File: src/rtl/zigzag_serializer_pkg.sv
// Shared constants, bank states and the JPEG zigzag scan tables
// for the ping-pong 8x8 zigzag serializer.
package jpeg_zz_pkg;

  localparam int N = 8;

  typedef enum logic [1:0] {
    BANK_EMPTY,
    BANK_FILLING,
    BANK_FULL,
    BANK_DRAINING
  } bank_state_e;

  localparam logic [2:0] ZZ_ROW [64] = '{
    3'd0, 3'd0, 3'd1, 3'd2, 3'd1, 3'd0, 3'd0, 3'd1,
    3'd2, 3'd3, 3'd4, 3'd3, 3'd2, 3'd1, 3'd0, 3'd0,
    3'd1, 3'd2, 3'd3, 3'd4, 3'd5, 3'd6, 3'd5, 3'd4,
    3'd3, 3'd2, 3'd1, 3'd0, 3'd0, 3'd1, 3'd2, 3'd3,
    3'd4, 3'd5, 3'd6, 3'd7, 3'd7, 3'd6, 3'd5, 3'd4,
    3'd3, 3'd2, 3'd1, 3'd2, 3'd3, 3'd4, 3'd5, 3'd6,
    3'd7, 3'd7, 3'd6, 3'd5, 3'd4, 3'd3, 3'd4, 3'd5,
    3'd6, 3'd7, 3'd7, 3'd6, 3'd5, 3'd6, 3'd7, 3'd7
  };

  localparam logic [2:0] ZZ_COL [64] = '{
    3'd0, 3'd1, 3'd0, 3'd0, 3'd1, 3'd2, 3'd3, 3'd2,
    3'd1, 3'd0, 3'd0, 3'd1, 3'd2, 3'd3, 3'd4, 3'd5,
    3'd4, 3'd3, 3'd2, 3'd1, 3'd0, 3'd0, 3'd1, 3'd2,
    3'd3, 3'd4, 3'd5, 3'd6, 3'd7, 3'd6, 3'd5, 3'd4,
    3'd3, 3'd2, 3'd1, 3'd0, 3'd1, 3'd2, 3'd3, 3'd4,
    3'd5, 3'd6, 3'd7, 3'd7, 3'd6, 3'd5, 3'd4, 3'd3,
    3'd2, 3'd3, 3'd4, 3'd5, 3'd6, 3'd7, 3'd7, 3'd6,
    3'd5, 3'd4, 3'd5, 3'd6, 3'd7, 3'd7, 3'd6, 3'd7
  };

endpackage

File: src/rtl/zigzag_serializer_if.sv
// Row-beat input and coefficient output bundle of the serializer.
// slave = serializer side, master = producer/consumer side.
interface zigzag_serializer_if #(
  parameter int W = 8
);
  logic              in_valid;
  logic [7:0][W-1:0] in_data;
  logic              in_sob;
  logic              in_eob;
  logic              in_sof;
  logic              in_ready;
  logic              out_valid;
  logic              out_ready;
  logic [W-1:0]      out_data;
  logic              out_sob;
  logic              out_eob;
  logic              out_sof;
  logic [1:0]        err;

  modport slave (
    input  in_valid, in_data, in_sob,
    input  in_eob, in_sof, out_ready,
    output in_ready, out_valid, out_data,
    output out_sob, out_eob, out_sof, err
  );

  modport master (
    output in_valid, in_data, in_sob,
    output in_eob, in_sof, out_ready,
    input  in_ready, out_valid, out_data,
    input  out_sob, out_eob, out_sof, err
  );
endinterface

File: src/rtl/zz_bank.sv
// One 8x8 coefficient bank: whole-row write, single-element read.
// Contents are deliberately not reset; bank state lives in the top.
module zz_bank
  import jpeg_zz_pkg::*;
#(
  parameter int W = 8
) (
  input  logic              clk,
  input  logic              we_i,
  input  logic [2:0]        wrow_i,
  input  logic [N-1:0][W-1:0] wdata_i,
  input  logic [2:0]        rrow_i,
  input  logic [2:0]        rcol_i,
  output logic [W-1:0]      rdata_o
);

  logic [N-1:0][N-1:0][W-1:0] mem_q;

  always_ff @(posedge clk) begin
    if (we_i) mem_q[wrow_i] <= wdata_i;
  end

  assign rdata_o = mem_q[rrow_i][rcol_i];

endmodule

File: src/rtl/zigzag_serializer.sv
// Ping-pong 8x8 row collector that streams each block out
// one coefficient per beat in JPEG zigzag order.
module zigzag_serializer
  import jpeg_zz_pkg::*;
#(
  parameter int W = 8
) (
  input logic              clk,
  input logic              rst_n,
  zigzag_serializer_if.slave bus
);

  bank_state_e st_q [2];
  bank_state_e wst;
  logic        wp_q, rp_q, ign_q;
  logic [2:0]  row_q;
  logic [5:0]  k_q;
  logic [1:0]  sof_q, err_q;
  logic        ov_q, osob_q, oeob_q, osof_q;
  logic [W-1:0] od_q;

  logic        acc, rd_last, rd_start, chain, load, rsel;
  logic [5:0]  ridx;
  logic [W-1:0] rdat0, rdat1, rdata;
  logic        sob_ok, sob_ovf, fill, orphan, we;
  logic        done, bad_eob, restart;
  logic [2:0]  wrow;

  assign acc      = ov_q && bus.out_ready;
  assign rd_last  = acc && (k_q == 6'd63);
  assign rd_start = !ov_q && (st_q[rp_q] == BANK_FULL);
  assign chain    = rd_last && (st_q[~rp_q] == BANK_FULL);
  assign load     = rd_start || chain || (acc && !rd_last);
  assign rsel     = rd_last ? ~rp_q : rp_q;
  assign ridx     = k_q + {5'd0, acc};
  assign rdata    = rsel ? rdat1 : rdat0;

  // A bank released by the drain this cycle is writable now.
  assign wst = (rd_last && (rp_q == wp_q)) ? BANK_EMPTY
                                           : st_q[wp_q];

  assign sob_ok  = bus.in_valid && bus.in_sob &&
                   (wst == BANK_EMPTY || wst == BANK_FILLING);
  assign sob_ovf = bus.in_valid && bus.in_sob &&
                   (wst == BANK_FULL || wst == BANK_DRAINING);
  assign fill    = bus.in_valid && !bus.in_sob && !ign_q &&
                   (wst == BANK_FILLING);
  assign orphan  = bus.in_valid && !bus.in_sob && !ign_q &&
                   (wst != BANK_FILLING);
  assign restart = sob_ok && (wst == BANK_FILLING);
  assign we      = sob_ok || fill;
  assign wrow    = bus.in_sob ? 3'd0 : row_q;
  assign done    = we && bus.in_eob && (wrow == 3'd7);
  assign bad_eob = we && bus.in_eob && (wrow != 3'd7);

  zz_bank #(.W(W)) u_bank0 (
    .clk     (clk),
    .we_i    (we && !wp_q),
    .wrow_i  (wrow),
    .wdata_i (bus.in_data),
    .rrow_i  (ZZ_ROW[ridx]),
    .rcol_i  (ZZ_COL[ridx]),
    .rdata_o (rdat0)
  );

  zz_bank #(.W(W)) u_bank1 (
    .clk     (clk),
    .we_i    (we && wp_q),
    .wrow_i  (wrow),
    .wdata_i (bus.in_data),
    .rrow_i  (ZZ_ROW[ridx]),
    .rcol_i  (ZZ_COL[ridx]),
    .rdata_o (rdat1)
  );

  always_ff @(posedge clk or negedge rst_n) begin
    if (!rst_n) begin
      st_q[0] <= BANK_EMPTY;
      st_q[1] <= BANK_EMPTY;
      wp_q    <= 1'b0;
      rp_q    <= 1'b0;
      ign_q   <= 1'b0;
      row_q   <= 3'd0;
      k_q     <= 6'd0;
      sof_q   <= 2'b00;
      err_q   <= 2'b00;
      ov_q    <= 1'b0;
      od_q    <= '0;
      osob_q  <= 1'b0;
      oeob_q  <= 1'b0;
      osof_q  <= 1'b0;
    end else begin
      if (rd_start) st_q[rp_q] <= BANK_DRAINING;
      if (rd_last) begin
        st_q[rp_q] <= BANK_EMPTY;
        rp_q       <= ~rp_q;
      end
      if (chain) st_q[~rp_q] <= BANK_DRAINING;
      if (acc || rd_start) k_q <= ridx;
      if (load) begin
        ov_q   <= 1'b1;
        od_q   <= rdata;
        osob_q <= (ridx == 6'd0);
        oeob_q <= (ridx == 6'd63);
        osof_q <= (ridx == 6'd0) && sof_q[rsel];
      end else if (rd_last) begin
        ov_q   <= 1'b0;
        osob_q <= 1'b0;
        oeob_q <= 1'b0;
        osof_q <= 1'b0;
      end
      // Write side last so a same-cycle refill wins over the release.
      if (we) begin
        st_q[wp_q] <= done    ? BANK_FULL  :
                      bad_eob ? BANK_EMPTY : BANK_FILLING;
        row_q <= wrow + 3'd1;
      end
      if (done) wp_q <= ~wp_q;
      if (sob_ok) sof_q[wp_q] <= bus.in_sof;
      if (bus.in_valid && bus.in_sob) ign_q <= sob_ovf;
      err_q <= err_q | {restart || orphan || bad_eob, sob_ovf};
    end
  end

  assign bus.in_ready  = (st_q[wp_q] == BANK_EMPTY) ||
                         (st_q[wp_q] == BANK_FILLING);
  assign bus.out_valid = ov_q;
  assign bus.out_data  = od_q;
  assign bus.out_sob   = osob_q;
  assign bus.out_eob   = oeob_q;
  assign bus.out_sof   = osof_q;
  assign bus.err       = err_q;

endmodule

File: src/flat_wrapper.sv
// flat-port wrapper written by rule: the top's interface ports become plain ports
module zigzag_serializer_flat import jpeg_zz_pkg::*;
#(
  parameter int W = 8
)
  (clk, rst_n, bus_in_valid, bus_in_data, bus_in_sob, bus_in_eob, bus_in_sof, bus_out_ready, bus_in_ready, bus_out_valid, bus_out_data, bus_out_sob, bus_out_eob, bus_out_sof, bus_err);
  zigzag_serializer_if #(.W(W)) bus_i ();
  input logic clk;
  input logic rst_n;
  input wire logic [$bits(bus_i.in_valid)-1:0] bus_in_valid;
  input wire logic [$bits(bus_i.in_data)-1:0] bus_in_data;
  input wire logic [$bits(bus_i.in_sob)-1:0] bus_in_sob;
  input wire logic [$bits(bus_i.in_eob)-1:0] bus_in_eob;
  input wire logic [$bits(bus_i.in_sof)-1:0] bus_in_sof;
  input wire logic [$bits(bus_i.out_ready)-1:0] bus_out_ready;
  output wire logic [$bits(bus_i.in_ready)-1:0] bus_in_ready;
  output wire logic [$bits(bus_i.out_valid)-1:0] bus_out_valid;
  output wire logic [$bits(bus_i.out_data)-1:0] bus_out_data;
  output wire logic [$bits(bus_i.out_sob)-1:0] bus_out_sob;
  output wire logic [$bits(bus_i.out_eob)-1:0] bus_out_eob;
  output wire logic [$bits(bus_i.out_sof)-1:0] bus_out_sof;
  output wire logic [$bits(bus_i.err)-1:0] bus_err;
  assign bus_i.in_valid = bus_in_valid;
  assign bus_i.in_data = bus_in_data;
  assign bus_i.in_sob = bus_in_sob;
  assign bus_i.in_eob = bus_in_eob;
  assign bus_i.in_sof = bus_in_sof;
  assign bus_i.out_ready = bus_out_ready;
  assign bus_in_ready = bus_i.in_ready;
  assign bus_out_valid = bus_i.out_valid;
  assign bus_out_data = bus_i.out_data;
  assign bus_out_sob = bus_i.out_sob;
  assign bus_out_eob = bus_i.out_eob;
  assign bus_out_sof = bus_i.out_sof;
  assign bus_err = bus_i.err;
  zigzag_serializer #(.W(W)) u_core (.clk(clk), .rst_n(rst_n), .bus(bus_i));
endmodule
File: config.mk
export PLATFORM = asap7
export DESIGN_NAME = zigzag_serializer_flat
export DESIGN_NICKNAME = d
export VERILOG_FILES = /design/src/rtl/zigzag_serializer_pkg.sv /design/src/rtl/zigzag_serializer_if.sv /design/src/rtl/zz_bank.sv /design/src/rtl/zigzag_serializer.sv /design/src/flat_wrapper.sv
export SDC_FILE = /design/constraint.sdc
export NUM_CORES = 1
export LEC_CHECK = 0
export ABC_AREA = 1
export ABC_CLOCK_PERIOD_IN_PS = 430
export BUFFER_PORTS_ARGS = -buffer_cell BUFx2_ASAP7_75t_R
export CAP_MARGIN = 20
export CORE_ASPECT_RATIO = 1.5
export CORE_MARGIN = 0.75
export CORE_UTILIZATION = 30
export CORNER = BC
export CTS_CLUSTER_DIAMETER = 20
export DETAILED_ROUTE_END_ITERATION = 10
export PLACE_DENSITY_LB_ADDON = 0.1
export SLEW_MARGIN = 15
export SYNTH_ARGS = -nofsm -noshare
export SYNTH_HDL_FRONTEND = slang
export SYNTH_SLANG_ARGS = --single-unit
File: constraint.sdc
# times in ps, capacitances in fF
create_clock -name clk -period 430 [get_ports clk]
set_input_delay 86 -clock clk [delete_from_list [all_inputs] [get_ports clk]]
set_output_delay 86 -clock clk [all_outputs]
set_load 3 [all_outputs]
==> impl_results.md, run 1 <==
- Layout Skew: 16.1 ps
- Final Non-Filler Cells: 6761
- R2r endpoint: u_core.bus.out_data[4]
- Drt total wl: 23200 µm
- Min-Delay Endpoint: u_core.bus.out_valid
- Critical R2R Launch: u_core.bus.out_valid
- WL M2: 9800 µm
- CTS tree: built
- M4 routed WL: 1090 µm
- Worst min-delay path startpoint: bus_out_ready
- Crit-path max FO: 8
- Largest net degree at the start of global routing: 34
- Seq/Total Area, Yosys: 0.412
- Routed len/inst: 3.43 µm
- Antenna diode count: 0
- Worst Setup End Kind: register
- Initial Util: 0.301
- Via count: 52391
- DIE AREA: 2670 µm²
- Outcome: finished with violations
- Endpoints failing setup: 4
- First-pass GRT wire length: 32300 µm
- Placed Cells: 6601
- I/O pins: 86
- Average cell area after synthesis: 0.130 µm²
- Failing checks: setup timing
- Fmax: 2.31 GHz
- Clk Latency, worst-skew pair: 87 ps
- Crit share post-route: 1.01
- Buffers on Ports: 85
- Yosys reg bits: 1056
- Synth area leaders: DFFHQNx1 40%, NOR2x1 16%, AO21x1 15%
- Primary FF master, synth: DFFHQNx1
- Worst Hold Depth: 3
- Synth-to-Final Area Change: 13.4%
- Most frequent cells in the layout: 1317 x NOR2x1, 1251 x AO21x1, 1024 x DFFHQNx1, 586 x OAI21x1, 404 x AOI21x1
- Fin nets: 6216
- CP Class: reg2reg
- Worst Tran Pin Value: 154 ps
- Drt first-iter violations: 814
- Max cap viols: 0
- CTS max path bufs: 3
- H-tree levels: 2
- Commonest non-fill, non-tap cell in the layout: NOR2x1
- Tmin final: 433 ps
- Max Slew Vio Count: 0
- DRC viols: 0
- Final hold vios: 0
- Clock transition at path regs: 16 ps
- Fin area: 855 µm²
- DRT Pass-1 Iters: 4
- Setup ws final: -3.35 ps
- Hpwl dp: 16700 µm
- Vias in the first global route: 46163
- Post-DRT Antenna Nets: 0
- Gr usage total: 0.101
- R2R depth: 22
- RSZ-0062 raised after global routing: yes
- Area leader, netlist: DFFHQNx1
- Setup slack after placement: -50.3 ps
- Critical path required time: 494 ps
- Dpl cell area: 811 µm²
- Post-Syn Area: 754 µm²
- Die Height: 62.9 µm
- Global route total overflow: 0
- Top-area cell type share of the netlist area: 0.396
- Syn Inst Count: 5781
- Die Wd: 42.4 µm
- Clk sink count: 1056
- Hold Crit Class: in2reg
- Num CTS Buffers: 57
- Worst slew margin: 0.519
- RePlAce Congestion: 0.565
- Via density: 7.75
- Syn. warnings: 1
- Sum of negative setup slack: -5.88 ps
- Core region area: 2510 µm²
- Netlist cell types: 39
- Row count: 227
- R2r setup slk: -3 ps
- Routed wire length on M3: 11800 µm
- CTS Root Cell: BUFx16f
- Post-synth ARST share: 0.0303
- Arrival @ worst endpoint: 497 ps
- Startpoint Class: register
- Share of layout cells above drive strength 1: 0.189
[flip-flops by register name, indices dropped and copies added (netlist names)]
| name | count |
|---|---|
| u_core.bus.out_valid | 1 |
| u_core.k_q | 6 |
| u_core.bus.out_sof | 1 |
| u_core.bus.out_eob | 1 |
| u_core.rp_q | 1 |
| u_core.bus.out_data | 8 |
| u_core.wp_q | 1 |
| u_core.u_bank1.mem_q | 512 |
| u_core.sof_q | 2 |
| u_core.bus.out_sob | 1 |
| u_core.bus.err | 2 |
| u_core.row_q | 3 |
| u_core.ign_q | 1 |
| u_core.st_q | 4 |
| u_core.u_bank0.mem_q | 512 |
[worst max-delay path, stage by stage (launching register included)]
cell and delay, ps:
DFFASRHQNx1 54, INVx2 13, NAND2x2 19, XOR2x2 40, NOR2x1 15, NOR2x1 13, AOI21x1 10, AOI21x1 11
OAI21x1 12, NAND2x2 16, BUFx6f 17, INVx11 9, BUFx12f 16, BUFx6f 18, BUFx3 19, AO21x1 17
AOI21x1 10, OAI21x1 9, AOI21x1 12, NAND2x1 11, AOI21x1 19, NOR2x1 18, OAI21x1 11
[Yosys cell counts, drive strengths merged, types with 10 or more instances]
master	number
AND2	23
AND3	53
AO21	1251
AOI21	404
AOI211	38
BUF	533
DFFASRHQN	32
DFFHQN	1024
INV	142
NAND2	130
NOR2	1357
OA21	155
OAI21	586
XOR2	10
[worst max path at each step]
stage / startpoint / slack (ps) / depth (start not counted) / endpoint
6_report: u_core.bus.out_valid / -3 / 22 / u_core.bus.out_data[4]
5_1_grt: u_core.bus.out_valid / -16 / 22 / u_core.bus.out_data[6]
4_1_cts: u_core.bus.out_valid / -5 / 21 / u_core.bus.out_data[2]
3_5_place_dp: bus_out_ready / -50 / 24 / u_core.bus.out_data[3]
3_3_place_gp: bus_out_ready / -54 / 24 / u_core.bus.out_data[3]
2_1_floorplan: bus_out_ready / 8 / 21 / u_core.bus.out_data[0]
[layout make-up]
| type | count | area [µm²] |
|---|---|---|
| clock buffer | 89 | 29.9 |
| clock inverter | 18 | 2.51 |
| fill | 11689 | 1650 |
| inverter | 142 | 6.65 |
| multi-input combinational | 4049 | 394 |
| sequential | 1056 | 311 |
| tap | 568 | 16.6 |
| tie | 32 | 1.40 |
| timing repair buffer | 807 | 93.0 |
[through the flow]
| step | hold WS, ps | util |
|---|---|---|
| 4_1_cts | 1.94 | 0.338 |
| 3_5_place_dp | 38.2 | 0.324 |
| 2_1_floorplan | 35.9 | - |
| 5_1_grt | 12.6 | 0.341 |
| 6_report | 19.7 | 0.341 |
| 3_3_place_gp | 37.3 | 0.324 |
[cell families after synthesis]
logic type / Yosys count / share of synthesized area
simple gates: 1593 / 0.188
xor+xnor: 10 / 0.00213
other cells: 1 / 0.0000580
buf+inv: 675 / 0.0673
flops: 1056 / 0.412
compound gates: 2446 / 0.330
[per-layer routing]
metal / GRT usage / vias to the layer above / share of wire
M7: 0 / - / 0.00047
M6: 0 / 2 / 0
M5: 0.0167 / 2 / 0.022
M4: 0.0137 / 172 / 0.047
M3: 0.219 / 1710 / 0.51
M2: 0.240 / 30504 / 0.42
M1: - / 20001 / -
[repair_timing]
action	CTS	global route
endpoints found under the setup margin	8	191
hold buffers	2	0
setup buffers	14	27
pin swaps	20	45
resized for setup	21	83
cloned	2	9
hold endpoints to repair	3	0
Power of run 1 is not shown: default switching activity piles up to over one toggle a cycle in this logic, so the estimate is an artifact.
==> inputs of run 2 (changes only) <==
--- a/config.mk
+++ b/config.mk
@@ -6,7 +6,7 @@
 export NUM_CORES = 1
 export LEC_CHECK = 0
 export ABC_AREA = 1
-export ABC_CLOCK_PERIOD_IN_PS = 430
+export ABC_CLOCK_PERIOD_IN_PS = 525
 export BUFFER_PORTS_ARGS = -buffer_cell BUFx2_ASAP7_75t_R
 export CAP_MARGIN = 20
 export CORE_ASPECT_RATIO = 1.5
==> constraint.sdc (replaced) <==
# times in ps, capacitances in fF
create_clock -name clk -period 525 [get_ports clk]
set_input_delay 105 -clock clk [delete_from_list [all_inputs] [get_ports clk]]
set_output_delay 105 -clock clk [all_outputs]
set_load 3 [all_outputs]
==> impl_results.md, run 2 (synthesis results as in run 1) <==
- WL M2: 9470 µm
- Critical path required time: 588 ps
- Row count: 227
- R2r endpoint: u_core.bus.out_data[1]
- Initial Util: 0.301
- RSZ-0062 raised after global routing: no
- Crit share post-route: 0.963
- Drt first-iter violations: 971
- Via count: 50687
- Clk sink count: 1056
- Routed len/inst: 3.53 µm
- Worst Tran Pin Value: 197 ps
- Postcts setup bufs: 0
- Hpwl dp: 15200 µm
- Num CTS Buffers: 57
- Buffers on Ports: 85
- Dpl cell area: 777 µm²
- First-pass GRT wire length: 31900 µm
- Clk Latency, worst-skew pair: 86 ps
- Drt total wl: 22700 µm
- DRT Pass-1 Iters: 5
- Layout Skew: 15.5 ps
- I/O pins: 86
- Critical R2R Launch: u_core.k_q[0]
- Sum of negative setup slack: 0 ps
- Outcome: complete, no violations
- Share of layout cells above drive strength 1: 0.138
- Max cap viols: 0
- CTS max path bufs: 3
- Via density: 7.90
- Gr usage total: 0.100
- DRC viols: 0
- CTS Root Cell: BUFx16f
- Arrival @ worst endpoint: 569 ps
- Post-DRT Antenna Nets: 0
- R2r setup slk: 20 ps
- Fin area: 809 µm²
- Startpoint Class: register
- CP endpoint: u_core.bus.out_data[1]
- Worst slew margin: 0.385
- M4 routed WL: 1100 µm
- H-tree levels: 2
- Routed wire length on M3: 11700 µm
- Tmin final: 505 ps
- Clock transition at path regs: 15 ps
- Fin nets: 5873
- CTS tree: built
- R2R depth: 20
- Largest net degree at the start of global routing: 132
- Max Slew Vio Count: 0
- Die Wd: 42.4 µm
- Fin util: 0.323
- CTS resizes: 0
- Die Height: 62.9 µm
- Synth-to-Final Area Change: 7.41%
- Critical path origin: u_core.k_q[0]
- Final hold vios: 0
- CP Class: reg2reg
- Fmax: 1.98 GHz
- Global route total overflow: 0
- Vias in the first global route: 45558
- Commonest non-fill, non-tap cell in the layout: NOR2x1
- Endpoints failing setup: 0
- Hold Crit Class: in2reg
- RePlAce Congestion: 0.540
- DIE AREA: 2670 µm²
- Most frequent cells in the layout: 1337 x NOR2x1, 1251 x AO21x1, 1024 x DFFHQNx1, 586 x OAI21x1, 404 x AOI21x1
- Core region area: 2510 µm²
- Worst Setup End Kind: register
- Crit-path max FO: 47
- Antenna diode count: 0
- Hold-fix buffers, CTS: 0
## run 2: changes by cell type in the layout (fill, tap and decap cells not counted), sizes merged
cell | before | now
CKINVDC | 3 | 5
INV | 157 | 154
BUF | 896 | 553
## run 2: worst min path at each step
stage | startpoint | depth (start not counted) | endpoint | slack (ps)
after CTS | bus_in_eob | 2 | u_core.st_q[2] | 13
after floorplan | u_core.bus.err[0] | 1 | u_core.bus.err[0] | 36
after global routing | bus_in_eob | 2 | u_core.st_q[2] | 19
after detailed placement | u_core.bus.err[0] | 1 | u_core.bus.err[0] | 38
final | bus_in_eob | 2 | u_core.st_q[2] | 30
after global placement | u_core.bus.err[0] | 1 | u_core.bus.err[0] | 37
## run 2: worst max-delay path, stage by stage, from the launching register on
cell and delay (ps):
DFFASRHQNx1 61, NOR2x2 21, NAND3x2 28, XOR2x2 35, BUFx3 21, OAI21x1 15
AOI21x1 12, OAI21x1 18, NAND2x2 26, INVx11 20, BUFx6f 29, BUFx3 32
NOR2x1 11, OAI21x1 8, OAI21x1 14, AOI21x1 13, NOR2x1 16, OAI21x1 9
NAND2x1 23, NOR2x1 15, OAI21x1 11
## run 2: per-layer routing
metal  track usage  vias to the layer above  part of all wire
M1               -                    19314                 -
M2           0.233                    29537              0.42
M3           0.219                     1639              0.51
M4          0.0155                      193             0.048
M5          0.0146                        2             0.019
M6               0                        2                 0
M7               0                        -           0.00040
## run 2: cell type report
cell class                 instances  area, µm²
timing repair buffer             464       48.9
inverter                         142       6.59
multi-input combinational       4049        393
clock inverter                    17       2.90
clock buffer                      89       29.7
fill                           11667       1700
tap                              568       16.6
tie                               32       1.40
sequential                      1056        311
## run 2: stage by stage
stage / setup slack, ps / hold WS, ps / std cells
final: 19.5 / 30.0 / 6417
after global routing: 5.94 / 19.5 / 6417
after CTS: 38.8 / 12.6 / 6417
after detailed placement: -16.9 / 37.9 / 6311
after global placement: -17.4 / 37.1 / 6311
after floorplan: 83.9 / 35.9 / 5812
Power of run 2 is left out for the same reason.
